==> config.mk <==
export PLATFORM = ihp-sg13g2
export DESIGN_NAME = sparc_ifu_thrsched_flat
export DESIGN_NICKNAME = d
export VERILOG_FILES = /design/src/rtl/sparc_ifu_thrsched_pkg.sv /design/src/rtl/sparc_ifu_thrsched_if.sv /design/src/rtl/sparc_ifu_thrsched_rrpick.sv /design/src/rtl/sparc_ifu_thrsched.sv /design/src/flat_wrapper.sv
export SDC_FILE = /design/constraint.sdc
export NUM_CORES = 1
export LEC_CHECK = 0
export ABC_AREA = 1
export BUFFER_PORTS_ARGS = -buffer_cell sg13g2_buf_2
export CAP_MARGIN = 15
export CORE_MARGIN = 20
export CORE_UTILIZATION = 50
export DETAILED_ROUTE_END_ITERATION = 8
export GPL_TIMING_DRIVEN = 0
export HOLD_SLACK_MARGIN = 0.1
export PLACE_DENSITY = 0.87
export RECOVER_POWER = 50
export SLEW_MARGIN = 20
export SYNTH_ARGS = -nofsm -noshare
export SYNTH_HDL_FRONTEND = slang
export SYNTH_SLANG_ARGS = --single-unit
export TNS_END_PERCENT = 20
==> constraint.sdc <==
create_clock -name clk -period 2.7 [get_ports clk]
set_input_delay 0.54 -clock clk [delete_from_list [all_inputs] [get_ports clk]]
set_output_delay 0.54 -clock clk [all_outputs]
set_load 0.01 [all_outputs]
==> src/rtl/sparc_ifu_thrsched_pkg.sv <==
// Shared encodings for the IFU thread scheduler: thread FSM states,
// TCR bit positions, scheduler states and a small rotate helper.
package sparc_ifu_thrsched_pkg;

  localparam int NTHR = 4;

  localparam logic [4:0] THRFSM_IDLE     = 5'b00000;
  localparam logic [4:0] THRFSM_HALT     = 5'b00010;
  localparam logic [4:0] THRFSM_WAIT     = 5'b00001;
  localparam logic [4:0] THRFSM_RDY      = 5'b11001;
  localparam logic [4:0] THRFSM_SPEC_RDY = 5'b10011;
  localparam logic [4:0] THRFSM_RUN      = 5'b00101;
  localparam logic [4:0] THRFSM_SPEC_RUN = 5'b00111;

  localparam int TCR_RUN_BIT = 2;
  localparam int TCR_RDY_BIT = 4;

  typedef enum logic {
    SW_IDLE = 1'b0,
    SW_RUN  = 1'b1
  } sched_state_e;

  function automatic logic [3:0] rotl1(input logic [3:0] v);
    return {v[2:0], v[3]};
  endfunction

endpackage

==> src/rtl/sparc_ifu_thrsched_if.sv <==
// Bundle between the scheduler and the thread FSMs / fcl: thread states
// and control in, schedule/switch and fetch ownership out.
interface sparc_ifu_thrsched_if;
  logic [4:0] t0_state;
  logic [4:0] t1_state;
  logic [4:0] t2_state;
  logic [4:0] t3_state;
  logic       stall_d;
  logic       force_sw;
  logic [3:0] schedule;
  logic       switch_out;
  logic [3:0] thr_f;
  logic       multi_run_err;

  modport master (
    output t0_state, t1_state, t2_state, t3_state, stall_d, force_sw,
    input  schedule, switch_out, thr_f, multi_run_err
  );

  modport slave (
    input  t0_state, t1_state, t2_state, t3_state, stall_d, force_sw,
    output schedule, switch_out, thr_f, multi_run_err
  );
endinterface

==> src/rtl/sparc_ifu_thrsched_rrpick.sv <==
// Combinational 4-way rotating priority picker: grants the first request
// at or above the one-hot pointer, wrapping from 3 back to 0.
module sparc_ifu_rrpick (
  input  logic [3:0] req,
  input  logic [3:0] ptr,
  output logic [3:0] gnt,
  output logic       any
);

  always_comb begin
    logic [1:0] base;
    logic [1:0] idx;
    logic       found;
    // NOTE: every variable gets a default before the loops so no latch is inferred.
    base  = '0;
    idx   = '0;
    found = 1'b0;
    gnt   = '0;
    for (int i = 0; i < 4; i++) begin
      if (ptr[i]) base = 2'(i);
    end
    for (int k = 0; k < 4; k++) begin
      idx = base + 2'(k);
      if (!found && req[idx]) begin
        gnt[idx] = 1'b1;
        found    = 1'b1;
      end
    end
    any = |req;
  end

endmodule

==> src/rtl/sparc_ifu_thrsched.sv <==
// Per-core thread scheduler: picks the next ready thread round-robin
// (non-speculative first), switches out the running one and tracks fetch ownership.
module sparc_ifu_thrsched
  import sparc_ifu_thrsched_pkg::*;
#(
  parameter int NTHR = 4
) (
  input  logic                  clk,
  input  logic                  rst_l,
  input  logic                  se,
  input  logic                  si,
  output logic                  so,
  sparc_ifu_thrsched_if.slave   bus
);

  logic [4:0]      st [NTHR];
  logic [NTHR-1:0] rdy, srdy, run;
  logic [NTHR-1:0] cand_ns, cand_sp, gnt_ns, gnt_sp, pick;
  logic            any_ns, any_sp, any_cand, cur_run, multi_run;

  sched_state_e    state, nxt_state;
  logic [NTHR-1:0] thr_f, nxt_thr_f;
  logic [NTHR-1:0] rr_ptr, nxt_rr_ptr;
  logic            err, nxt_err;
  logic [NTHR-1:0] sched;
  logic            sw;

  assign st[0] = bus.t0_state;
  assign st[1] = bus.t1_state;
  assign st[2] = bus.t2_state;
  assign st[3] = bus.t3_state;

  always_comb begin
    for (int i = 0; i < NTHR; i++) begin
      rdy[i]  = (st[i] == THRFSM_RDY);
      srdy[i] = (st[i] == THRFSM_SPEC_RDY);
      run[i]  = st[i][TCR_RUN_BIT];
    end
  end

  // The thread already owning fetch is never a candidate.
  assign cand_ns = rdy  & ~thr_f;
  assign cand_sp = srdy & ~thr_f;

  sparc_ifu_rrpick u_pick_ns (.req(cand_ns), .ptr(rr_ptr), .gnt(gnt_ns), .any(any_ns));
  sparc_ifu_rrpick u_pick_sp (.req(cand_sp), .ptr(rr_ptr), .gnt(gnt_sp), .any(any_sp));

  assign pick      = any_ns ? gnt_ns : gnt_sp;
  assign any_cand  = any_ns | any_sp;
  assign cur_run   = |(run & thr_f);
  assign multi_run = (run & (run - 1'b1)) != '0;

  always_comb begin
    nxt_state = state;
    nxt_thr_f = thr_f;
    sched     = '0;
    sw        = 1'b0;
    unique case (state)
      SW_IDLE: begin
        if (!bus.stall_d && any_cand) begin
          sched     = pick;
          nxt_thr_f = pick;
          nxt_state = SW_RUN;
        end
      end
      SW_RUN: begin
        if (!cur_run) begin
          // Owner left RUN by itself: behave as idle, never switch it out.
          if (!any_cand) begin
            nxt_thr_f = '0;
            nxt_state = SW_IDLE;
          end else if (!bus.stall_d) begin
            sched     = pick;
            nxt_thr_f = pick;
          end
        end else if (bus.stall_d) begin
          sched = '0;
        end else if (any_cand) begin
          sw        = 1'b1;
          sched     = pick;
          nxt_thr_f = pick;
        end else if (bus.force_sw) begin
          sw        = 1'b1;
          nxt_thr_f = '0;
          nxt_state = SW_IDLE;
        end
      end
      default: nxt_state = SW_IDLE;
    endcase
  end

  assign bus.schedule   = rst_l ? sched : '0;
  assign bus.switch_out = rst_l & sw;

  assign nxt_rr_ptr = (bus.schedule != '0) ? rotl1(bus.schedule) : rr_ptr;
  assign nxt_err    = err | multi_run;

  // Scan chain order, MSB first out: sched_fsm, thr_f, rr_ptr, multi_run_err.
  localparam int SCAN_W = 2 * NTHR + 2;
  logic [SCAN_W-1:0] scan_q, scan_d;

  assign scan_d = {nxt_state, nxt_thr_f, nxt_rr_ptr, nxt_err};

  always_ff @(posedge clk) begin
    // NOTE: non-blocking assignments keep every flop updating from the same pre-edge values.
    if (se)          scan_q <= {scan_q[SCAN_W-2:0], si};
    else if (!rst_l) scan_q <= {SW_IDLE, {NTHR{1'b0}}, {{(NTHR-1){1'b0}}, 1'b1}, 1'b0};
    else             scan_q <= scan_d;
  end

  assign state  = sched_state_e'(scan_q[SCAN_W-1]);
  assign thr_f  = scan_q[SCAN_W-2 -: NTHR];
  assign rr_ptr = scan_q[NTHR : 1];
  assign err    = scan_q[0];
  assign so     = scan_q[SCAN_W-1];

  assign bus.thr_f         = thr_f;
  assign bus.multi_run_err = err;

endmodule

==> src/flat_wrapper.sv <==
// flat-port wrapper written by rule: the top's interface ports become plain ports
module sparc_ifu_thrsched_flat import sparc_ifu_thrsched_pkg::*;
#(
  parameter int NTHR = 4
)
  (clk, rst_l, se, si, so, bus_t0_state, bus_t1_state, bus_t2_state, bus_t3_state, bus_stall_d, bus_force_sw, bus_schedule, bus_switch_out, bus_thr_f, bus_multi_run_err);
  sparc_ifu_thrsched_if bus_i ();
  input  logic clk;
  input  logic rst_l;
  input  logic se;
  input  logic si;
  output logic so;
  input wire logic [$bits(bus_i.t0_state)-1:0] bus_t0_state;
  input wire logic [$bits(bus_i.t1_state)-1:0] bus_t1_state;
  input wire logic [$bits(bus_i.t2_state)-1:0] bus_t2_state;
  input wire logic [$bits(bus_i.t3_state)-1:0] bus_t3_state;
  input wire logic [$bits(bus_i.stall_d)-1:0] bus_stall_d;
  input wire logic [$bits(bus_i.force_sw)-1:0] bus_force_sw;
  output wire logic [$bits(bus_i.schedule)-1:0] bus_schedule;
  output wire logic [$bits(bus_i.switch_out)-1:0] bus_switch_out;
  output wire logic [$bits(bus_i.thr_f)-1:0] bus_thr_f;
  output wire logic [$bits(bus_i.multi_run_err)-1:0] bus_multi_run_err;
  assign bus_i.t0_state = bus_t0_state;
  assign bus_i.t1_state = bus_t1_state;
  assign bus_i.t2_state = bus_t2_state;
  assign bus_i.t3_state = bus_t3_state;
  assign bus_i.stall_d = bus_stall_d;
  assign bus_i.force_sw = bus_force_sw;
  assign bus_schedule = bus_i.schedule;
  assign bus_switch_out = bus_i.switch_out;
  assign bus_thr_f = bus_i.thr_f;
  assign bus_multi_run_err = bus_i.multi_run_err;
  sparc_ifu_thrsched #(.NTHR(NTHR)) u_core (.clk(clk), .rst_l(rst_l), .se(se), .si(si), .so(so), .bus(bus_i));
endmodule
==> results of run 1 <==
-- layout by cell type, fill, tap and decap left out, drive strengths merged, types with 6 or more instances in the layout --
master  instances
a21oi          22
a22oi           6
buf            46
dfrbpq         10
inv            34
nand2          74
nand3          22
nor2           27
o21ai           8
tiehi          10
-- worst max path at each step --
stage                      endpoint  slack [ns]  cells past startpoint
floorplan           bus_schedule[3]        0.76                     14
global placement    bus_schedule[1]        0.47                     13
detailed placement  bus_schedule[3]        0.45                     16
CTS                 bus_schedule[1]        0.37                     15
global route        bus_schedule[1]        0.13                     15
finish              bus_schedule[1]        0.35                     15
-- final cells by class --
type	count	area, sq um
Multi-Input combinational cell	176	1510
Inverter	34	191
Timing Repair Buffer	37	321
Fill cell	276	1630
Clock buffer	3	27.2
Buffer	6	81.6
Tie cell	10	72.6
Sequential cell	10	490
-- logic make-up after synthesis --
group	after synthesis
flops	10
compound gates	40
buf+inv	40
simple gates	136
other cells	1
-- worst min-delay path, delay by kind of cell, from the launching register on --
family           cells  cell delay [ns]
AND/OR/NAND/NOR      2             0.09
flip-flops           1             0.19
-- per-layer routing --
layer	up-vias	wire, microns
Metal1	817	-
Metal4	0	246
Metal5	-	0
Metal3	48	1840
Metal2	615	2960
-- per-stage QoR --
step                      setup WS [ns]  power [mW]
after floorplan                   0.756       0.760
after global placement            0.472       0.895
after detailed placement          0.449       0.914
after CTS                         0.371       0.967
after global routing              0.135        1.05
final                             0.346       0.956
-- power by group --
part / internal (mW) / switching, mW / total, mW
Clock: 0.0221 / 0.0298 / 0.0519
Sequential: 0.269 / 0.0397 / 0.309
Combinational: 0.227 / 0.368 / 0.595
==> results.md, run 1 <==
- Crit-path max FO: 8
- Initial DRC count: 92
- Regs by FF count: u_core.scan_q (10)
- # Taps: 0
- Global-route wire length before repair: between 8000 and 9000 microns
- Ys flop type: dfrbpq_1
- Worst path bufs/invs: 4
- Worst slew pin tran: between 0.2 and 0.25 ns
- Number of max-cap violations: 0
- Max incr delay on CP: 0.22 ns
- HP Class: flip-flop to flip-flop
- Worst Path Arrival: 1.81 ns
- Gr ovfl total: 0
- CP delay by family, top: simple AND/OR/NAND/NOR gates
- Final Util: a little over 60%
- Kind of end point of the critical path: primary output
- Number of max-fanout violations in the final report: 0
- Pin count of the biggest net entering global routing: 9
- Metal2 Track Usage GR: 18.7%
- Hold_ws: 0.304 ns
- CTS-repair resized insts: 0
- Hold Vio Cnt, Final: 0
- Syn-to-layout area delta: 17.5%
- Yosys top cell area share: 21.4%
- WL per Instance: 18.3 microns
- # Post-CTS Setup Buffers: 0
- Worst EP required: 2.16 ns
- Xor/xnor share of the synthesized area: 0%
- Final setup violation count: 0
- Post-route DRC: 0
- R2r setup slk: between 0.9 and 1 ns
- Startpoint types: flip-flop
- Final min period: approximately 2.4 ns
- Top reg by flops: u_core.scan_q
- Simple-gate area share of the yosys netlist: 49.0%
- Worst reg2reg path depth: 15
- Cell Chain, Critical Path: buf_16 -> buf_1 -> inv_1 -> nand2_2 -> nand2_1 -> nand3_1 -> nand2_1 -> nor2_2 -> nand3_1 -> nand2_2 -> nand2_2 -> nand2_1 -> nand3_1 -> and2_1 -> buf_2
- Mapped cell area: between 2000 and 2500 sq um
- Post-synth cell types: 24
- Compound-Gate Fraction of Synth Area: 17.3%
- Hold_sp: u_core.scan_q[1]
- Post-synthesis cell count: 227
- Max rail drop VDD: roughly 5.2 mV
- Max reg flops: 10
- Leakage: 107 nW
- CTS clk-pin slew, worst paths: 0.05 ns
- Worst r2r dst: u_core.scan_q[6]
- Hold EP: u_core.scan_q[1]
- Vias per Instance: 5.36
- Via count of the first global-routing pass: 1479
- Ys Warns: 1
- Initial antenna violation count: 0
- Clock Skew: 0.00205 ns
- Final cell count without fillers: around 280
- Clock Root Buffer: buf_2
- Post-DP HPWL: 4360 microns
- Mux share of post-synthesis cell area: 0%
- Rows: 17
- Setup crit start: u_core.scan_q[4]
- Starting Density: 53.0%
- Total CTS buffers: 3
- CTS tree: done
- Fin Setup TNS: 0 ns
- Fmax: between 400 and 500 MHz
- GRT Max-Usage Layer: Metal2
- Hold_buf cts: 0
- Worst Hold Depth: 2
- Synthesis-stage register bit count: 10
- Vias: 1480
- RSZ-0062 raised after global routing: no
- Most frequent cell after synthesis: nand2_1
- Status: finished, final reports clean
- Die Width: 108 microns
- ANT cells: 0
- Area leader, netlist: dfrbpq_1
- Core area: 4320 sq um
- Syn Area/Cell: 10.1 sq um
- CTS Buffer Depth: 2
- Metal4 usage: 0.129%
- Power per standard cell area: 355 nW/um^2
- DRT Pass-1 Iters: 4
- PortBufs: 35
- WS Path Type: flip-flop to primary output
- Antenna Nets Post-Route: 0
- All-layer global routing usage: 6.60%
- Period utilization: 87.2%
- Worst-Skew Late Latency: 0.16 ns
- Slew margin rel.: 90.7%
- Global-route Metal3 utilization: 8.87%
- Area of the die: about 12000 sq um
- Sequential area share after synthesis: 21.4%
- Fin. max-slew vios: 0
- Main combinational cell family by area after synthesis: simple AND/OR/NAND/NOR gates
- RR Startpoint: u_core.scan_q[4]
- DRT Wirelength: 5050 microns
- # H-tree levels: 1
- GPL Wtd Cong: 0.535
- Post-DP Area: 2690 sq um
- Die H: 108 microns
- Top cells by area, synth: dfrbpq_1 (21%), nand2_1 (20%), nand3_1 (8.7%), a21oi_1 (8.3%), inv_1 (7.4%)
- Clk sinks: 10
- Fin nets: 304
- Design Area, Final: 2690 sq um
- Top-level I/O count: 37
- Dpl cells: 273
- Share of cells above drive strength 1: 18.5%
- CP max-delay cell: dfrbpq_1
- Synth cell count leaders: nand2_1 (64), inv_1 (31), nand3_1 (22)
Note: power is estimated with default switching activity, not from simulation.
==> inputs of run 2 (changes only) <==
--- a/config.mk
+++ b/config.mk
@@ -6,14 +6,14 @@
 export NUM_CORES = 1
 export LEC_CHECK = 0
 export ABC_AREA = 1
-export BUFFER_PORTS_ARGS = -buffer_cell sg13g2_buf_2
 export CAP_MARGIN = 15
 export CORE_MARGIN = 20
 export CORE_UTILIZATION = 50
 export DETAILED_ROUTE_END_ITERATION = 8
+export DONT_BUFFER_PORTS = 1
 export GPL_TIMING_DRIVEN = 0
 export HOLD_SLACK_MARGIN = 0.1
-export PLACE_DENSITY = 0.87
+export PLACE_DENSITY = 0.77
 export RECOVER_POWER = 50
 export SLEW_MARGIN = 20
 export SYNTH_ARGS = -nofsm -noshare
==> run 2 against run 1 <==
Effect of this change:
- total power down 3.9%
- clock skew about the same
- clock power down 2%
- register-to-register slack better by 0.03 ns
- critical endpoint unchanged
- largest cell class unchanged
==> results.md, run 2 (synthesized netlist as in run 1, its figures left out) <==
- Status: finished, final reports clean
- Total Power: approximately 0.92 mW
- Commonest non-fill, non-tap cell in the layout: nand2_1
- Global-route Metal3 utilization: about 8%
- Max reg flops: 10
- Crit-path max FO: 8
- Most frequent cells in the layout: nand2_1 (64), inv_1 (32), nor2_1 (22), nand3_1 (22), a21oi_1 (21)
- CTS Buffer Depth: 2
- Top reg by flops: u_core.scan_q
- DRT Pass-1 Iters: 4
- Hold Vio Cnt, Final: 0
- # Taps: 0
- Clock Root Buffer: buf_2
- Via count of the first global-routing pass: between 1k and 1.5k
- Fin. max-slew vios: 0
- WS Path Type: flip-flop to primary output
- # H-tree levels: 1
- Worst slew pin tran: 0.233 ns
- Area of the die: between 10000 and 15000 sq um
- Total CTS buffers: 3
- Hold_buf cts: 0
- Die H: around 110 microns
- Worst path bufs/invs: 3
- Metal2 Track Usage GR: roughly 17%
- Metal2 Routed Length: 2660 microns
- CTS clk-pin slew, worst paths: 0.06 ns
- Vias per Instance: 5.63
- ANT cells: 0
- Max rail drop VDD: 3.88 mV
- Max incr delay on CP: 0.22 ns
- Starting Density: 53.0%
- Final cell count without fillers: 241
- Hold_ws: 0.306 ns
- Power per standard cell area: 385 nW/um^2
- Core area: 4320 sq um
- Cell Chain, Critical Path: buf_16 -> buf_1 -> nor2_2 -> nor2_1 -> inv_1 -> nand3_1 -> nand2_2 -> nor2_2 -> nand3_1 -> nand2_2 -> nand2_2 -> nand2_1 -> nand3_1 -> and2_1
- Global-route wire length before repair: 7610 microns
- Worst-Skew Late Latency: about 0.16 ns
- Worst Path Arrival: 1.73 ns
- Regs by FF count: u_core.scan_q (10)
- Initial DRC count: 106
- Leakage: 125 nW
- Number of max-cap violations: 0
- CP delay by family, top: simple AND/OR/NAND/NOR gates
- Dpl cells: 238
- Post-route DRC: 0
- Worst EP required: 2.16 ns
- GPL Wtd Cong: around 0.52
- HP Class: flip-flop to flip-flop
- Fin nets: 269
- CTS tree: done
- Number of max-fanout violations in the final report: 0
- Rows: 17
- CTS-repair resized insts: 0
- All-layer global routing usage: ~5.9%
- DRT Wirelength: 4610 microns
- Slew margin rel.: between 90% and 100%
- Syn-to-layout area delta: 4.20%
- Antenna Nets Post-Route: 0
- Final min period: 2.27 ns
- # Post-CTS Setup Buffers: 0
- Fill cells: 281
- Fmax: 441 MHz
- GRT Max-Usage Layer: Metal2
- Kind of end point of the critical path: primary output
- Share of cells above drive strength 1: 9.13%
- Startpoint types: flip-flop
- Post-DP HPWL: 4000 microns
- Die Width: ~110 microns
- CP max-delay cell: dfrbpq_1
- Period utilization: 84.1%
- Metal4 WL: 145 microns
- Pin count of the biggest net entering global routing: 9
- Initial antenna violation count: 0
- Routed wl Metal3: 1800 microns
- WL per Instance: 19.1 microns
- Metal4 usage: 0.302%
- Top-level I/O count: 37
- RSZ-0062 raised after global routing: no
- Clock Skew: ~0.0024 ns
- Clk sinks: 10
- PortBufs: 0
- Gr ovfl total: 0
- Final setup violation count: 0
- Fin Setup TNS: 0 ns
- Vias: 1358
[run 2: worst paths after layout]
check                                       from          endpoint  slack, ns  depth (start not counted)
worst min register to register  u_core.scan_q[1]  u_core.scan_q[1]       0.31                          2
worst max-delay path            u_core.scan_q[4]   bus_schedule[1]       0.43                         14
worst max register to register  u_core.scan_q[4]  u_core.scan_q[1]       0.99                         17
worst min-delay path            u_core.scan_q[1]  u_core.scan_q[1]       0.31                          2
[run 2: power by group]
| group | total (mW) | internal (mW) | switching, mW |
|---|---|---|---|
| combinational | 0.559 | 0.207 | 0.352 |
| sequential | 0.308 | 0.269 | 0.0394 |
| clock | 0.0511 | 0.0221 | 0.0289 |
| total | 0.919 | 0.499 | 0.420 |
[run 2: layer usage]
metal	up-vias	share of wire, %
Metal1	747	-
Metal2	591	58
Metal3	20	39
Metal4	0	3.1
Metal5	-	0
[run 2: layout make-up]
class | instances | area [sq um] | share of cell area (%)
flip-flops and latches | 10 | 490 | 20.5
plain buffers | 6 | 81.6 | 3.42
multi-input cells | 176 | 1510 | 63.3
repair buffers | 2 | 14.5 | 0.609
clock buffers | 3 | 27.2 | 1.14
inverters | 34 | 189 | 7.91
tie cells | 10 | 72.6 | 3.04
[run 2: worst min-delay path, cell delays in order, from the launching register on]
cell,delay [ns]
dfrbpq_1,0.19
nand2_1,0.04
nand2_1,0.05
[run 2: per-stage QoR]
stage | area (sq um) | setup slack, ns | utilization (%)
2_1_floorplan | 2350 | 0.756 | -
3_3_place_gp | 2350 | 0.592 | 54.5
3_5_place_dp | 2370 | 0.569 | 54.8
4_1_cts | 2400 | 0.403 | 55.5
5_1_grt | 2380 | 0.267 | 55.2
6_report | 2380 | 0.430 | 55.2
==> inputs of run 3 (changes only) <==
==> constraint.sdc (replaced) <==
create_clock -name clk -period 2.2 [get_ports clk]
set_input_delay 0.44 -clock clk [delete_from_list [all_inputs] [get_ports clk]]
set_output_delay 0.44 -clock clk [all_outputs]
set_load 0.01 [all_outputs]
==> run 3 against run 2 <==
Effect of this change:
- sequential cell count stayed put
- clock-buffer cell count unchanged
- hold slack hardly changed
- sequential power is 23% higher
- cell count is 2.5% higher
- global-route usage did not move
- critical path type unchanged
- critical endpoint is now bus_schedule[0]
- largest cell class unchanged
- highest routed layer unchanged
==> results.md, run 3 (synthesized netlist as in run 1, its figures left out) <==
- Multi-input gate area: approximately 1500 sq um
- Die H: 108 microns
- # H-tree levels: 1
- Highest metal used: Metal4
- Net switching power: 0.529 mW
- Top-level I/O count: 37
- Pint: 0.635 mW
- Clock Skew: 0.00144 ns
- Vias per Instance: between 5 and 6
- Clock power share: under 10%
- DRT Wirelength: 4720 microns
- Max reg flops: 10
- Pin count of the biggest net entering global routing: 9
- Fin. max-slew vios: 0
- Share of cells above drive strength 1: 10.1%
- Hold Vio Cnt, Final: 0
- Switching share of power: 45.4%
- PortBufs: 0
- DRT Pass-1 Iters: 4
- CTS tree: done
- Metal2 Routed Length: between 2000 and 3000 microns
- CTS Buffer Depth: 2
- Starting Density: a little over half
- Final cell count without fillers: 247
- Combinational group share of total power: roughly 62%
- Die Width: 108 microns
- Final min period: 2.03 ns
- Core area: 4320 sq um
- GPL Wtd Cong: 0.520
- Cell Chain, Critical Path: buf_16 -> buf_4 -> a21oi_2 -> buf_1 -> buf_1 -> nand2_1 -> nand3_1 -> nand2_1 -> a21oi_1 -> nand2_1 -> nand2_1 -> nand2_1 -> nor2b_1 -> a21oi_1
- Most used cell, CP: nand2_1
- Initial DRC count: ~100
- Routed wl Metal3: approximately 1900 microns
- Design Area, Final: 2440 sq um
- Total Power: approximately 1.2 mW
- Fin nets: 275
- Power per standard cell area: 477 nW/um^2
- Worst Path Arrival: approximately 1.6 ns
- Regs by FF count: u_core.scan_q (10)
- Slew margin rel.: 90.3%
- Number of max-fanout violations in the final report: 0
- Startpoint types: flip-flop
- Metal4 WL: 183 microns
- Fin Setup TNS: 0 ns
- Post-DP Area: ~2400 sq um
- ANT cells: 0
- Leakage: ~120 nW
- Post-DP HPWL: 4000 microns
- Commonest non-fill, non-tap cell in the layout: nand2_1
- Rows: 17
- Worst-Skew Late Latency: 0.16 ns
- Via count of the first global-routing pass: 1307
- Clk sinks: 10
- All-layer global routing usage: under 10%
- Syn-to-layout area delta: 6.66%
- HP Class: flip-flop to flip-flop
- RSZ-0062 raised after global routing: no
- CP max-delay cell: dfrbpq_1
- # Taps: 0
- Worst EP required: roughly 1.8 ns
- CP delay by family, top: simple AND/OR/NAND/NOR gates
- Total CTS buffers: 3
- Period utilization: just over 90%
- Post-route DRC: 0
- Initial antenna violation count: 0
- Worst path bufs/invs: 4
- Gr ovfl total: 0
- Flop pwr share: approximately a third
- WS Path Type: flip-flop to primary output
- Final setup violation count: 0
- Max rail drop VDD: 4.83 mV
- Worst slew pin tran: 0.243 ns
- Status: finished, final reports clean
- Clock Root Buffer: buf_2
- Dpl cells: 238
- Fill cells: 281
- Vias: 1391
- WL per Instance: 19.1 microns
- Number of max-cap violations: 0
- Max incr delay on CP: around 0.21 ns
- Crit-path max FO: 8
- Global-route wire length before repair: 7610 microns
- Top reg by flops: u_core.scan_q
- Most frequent cells in the layout: nand2_1 (64), inv_1 (32), nand3_1 (22), nor2_1 (21), a21oi_1 (21)
- Area of the die: ~12000 sq um
- Kind of end point of the critical path: primary output
- CTS clk-pin slew, worst paths: approximately 0.060 ns
- Antenna Nets Post-Route: 0
- Fmax: 492 MHz
- Reg area: 490 sq um
## run 3: cell count changes in the layout (fill, tap and decap cells not counted)
cell,change
buf_1,+4
buf_2,+1
buf_4,+1
nor2_1,-1
nor2_2,+1
## run 3: power groups by stage
stage                     clock [mW]  sequential (mW)  combinational, mW
final                         0.0625            0.379              0.723
after CTS                     0.0656            0.379              0.686
after global placement             0            0.383              0.675
after global routing          0.0748            0.386              0.811
after floorplan                    0            0.369              0.563
after detailed placement           0            0.383              0.684
## run 3: worst min-delay path, stage by stage (launching register included)
cell      delay, ns
dfrbpq_1       0.19
nand2_1        0.04
nand2_1        0.05
## run 3: per-layer routing
metal	vias to the layer above	global-route usage [%]
Metal5	-	0
Metal1	759	-
Metal2	605	16.6
Metal3	27	7.97
Metal4	0	0.302
## run 3: area by class of cell
| type | instances | share of cell area [%] |
|---|---|---|
| clock buffer | 3 | 1.12 |
| sequential | 10 | 20.1 |
| multi-input combinational | 176 | 62.0 |
| timing repair buffer | 8 | 2.75 |
| inverter | 34 | 7.73 |
| tie | 10 | 2.97 |
| buffer | 6 | 3.35 |
## run 3: path summary, 6_finish.rpt
check	slack [ns]	endpoint	startpoint	cells after the start
setup reg to reg	0.50	u_core.scan_q[8]	u_core.scan_q[5]	14
hold / removal	0.31	u_core.scan_q[1]	u_core.scan_q[1]	2
setup / recovery	0.17	bus_schedule[0]	u_core.scan_q[4]	14
hold reg to reg	0.31	u_core.scan_q[1]	u_core.scan_q[1]	2
## run 3: repair_timing
action / in CTS / in global routing
resized for setup: 0 / 3
hold buffers: 0 / 0
setup endpoints to repair: 0 / 4
setup buffers: 0 / 6
## run 3: per-stage QoR
step	hold WS (ns)	util, %	setup slack (ns)
3_5_place_dp	0.289	54.8	0.206
6_report	0.306	56.5	0.166
4_1_cts	0.308	55.5	0.00297
3_3_place_gp	0.291	54.5	0.292
5_1_grt	0.345	56.5	0.0156
2_1_floorplan	0.272	-	0.456
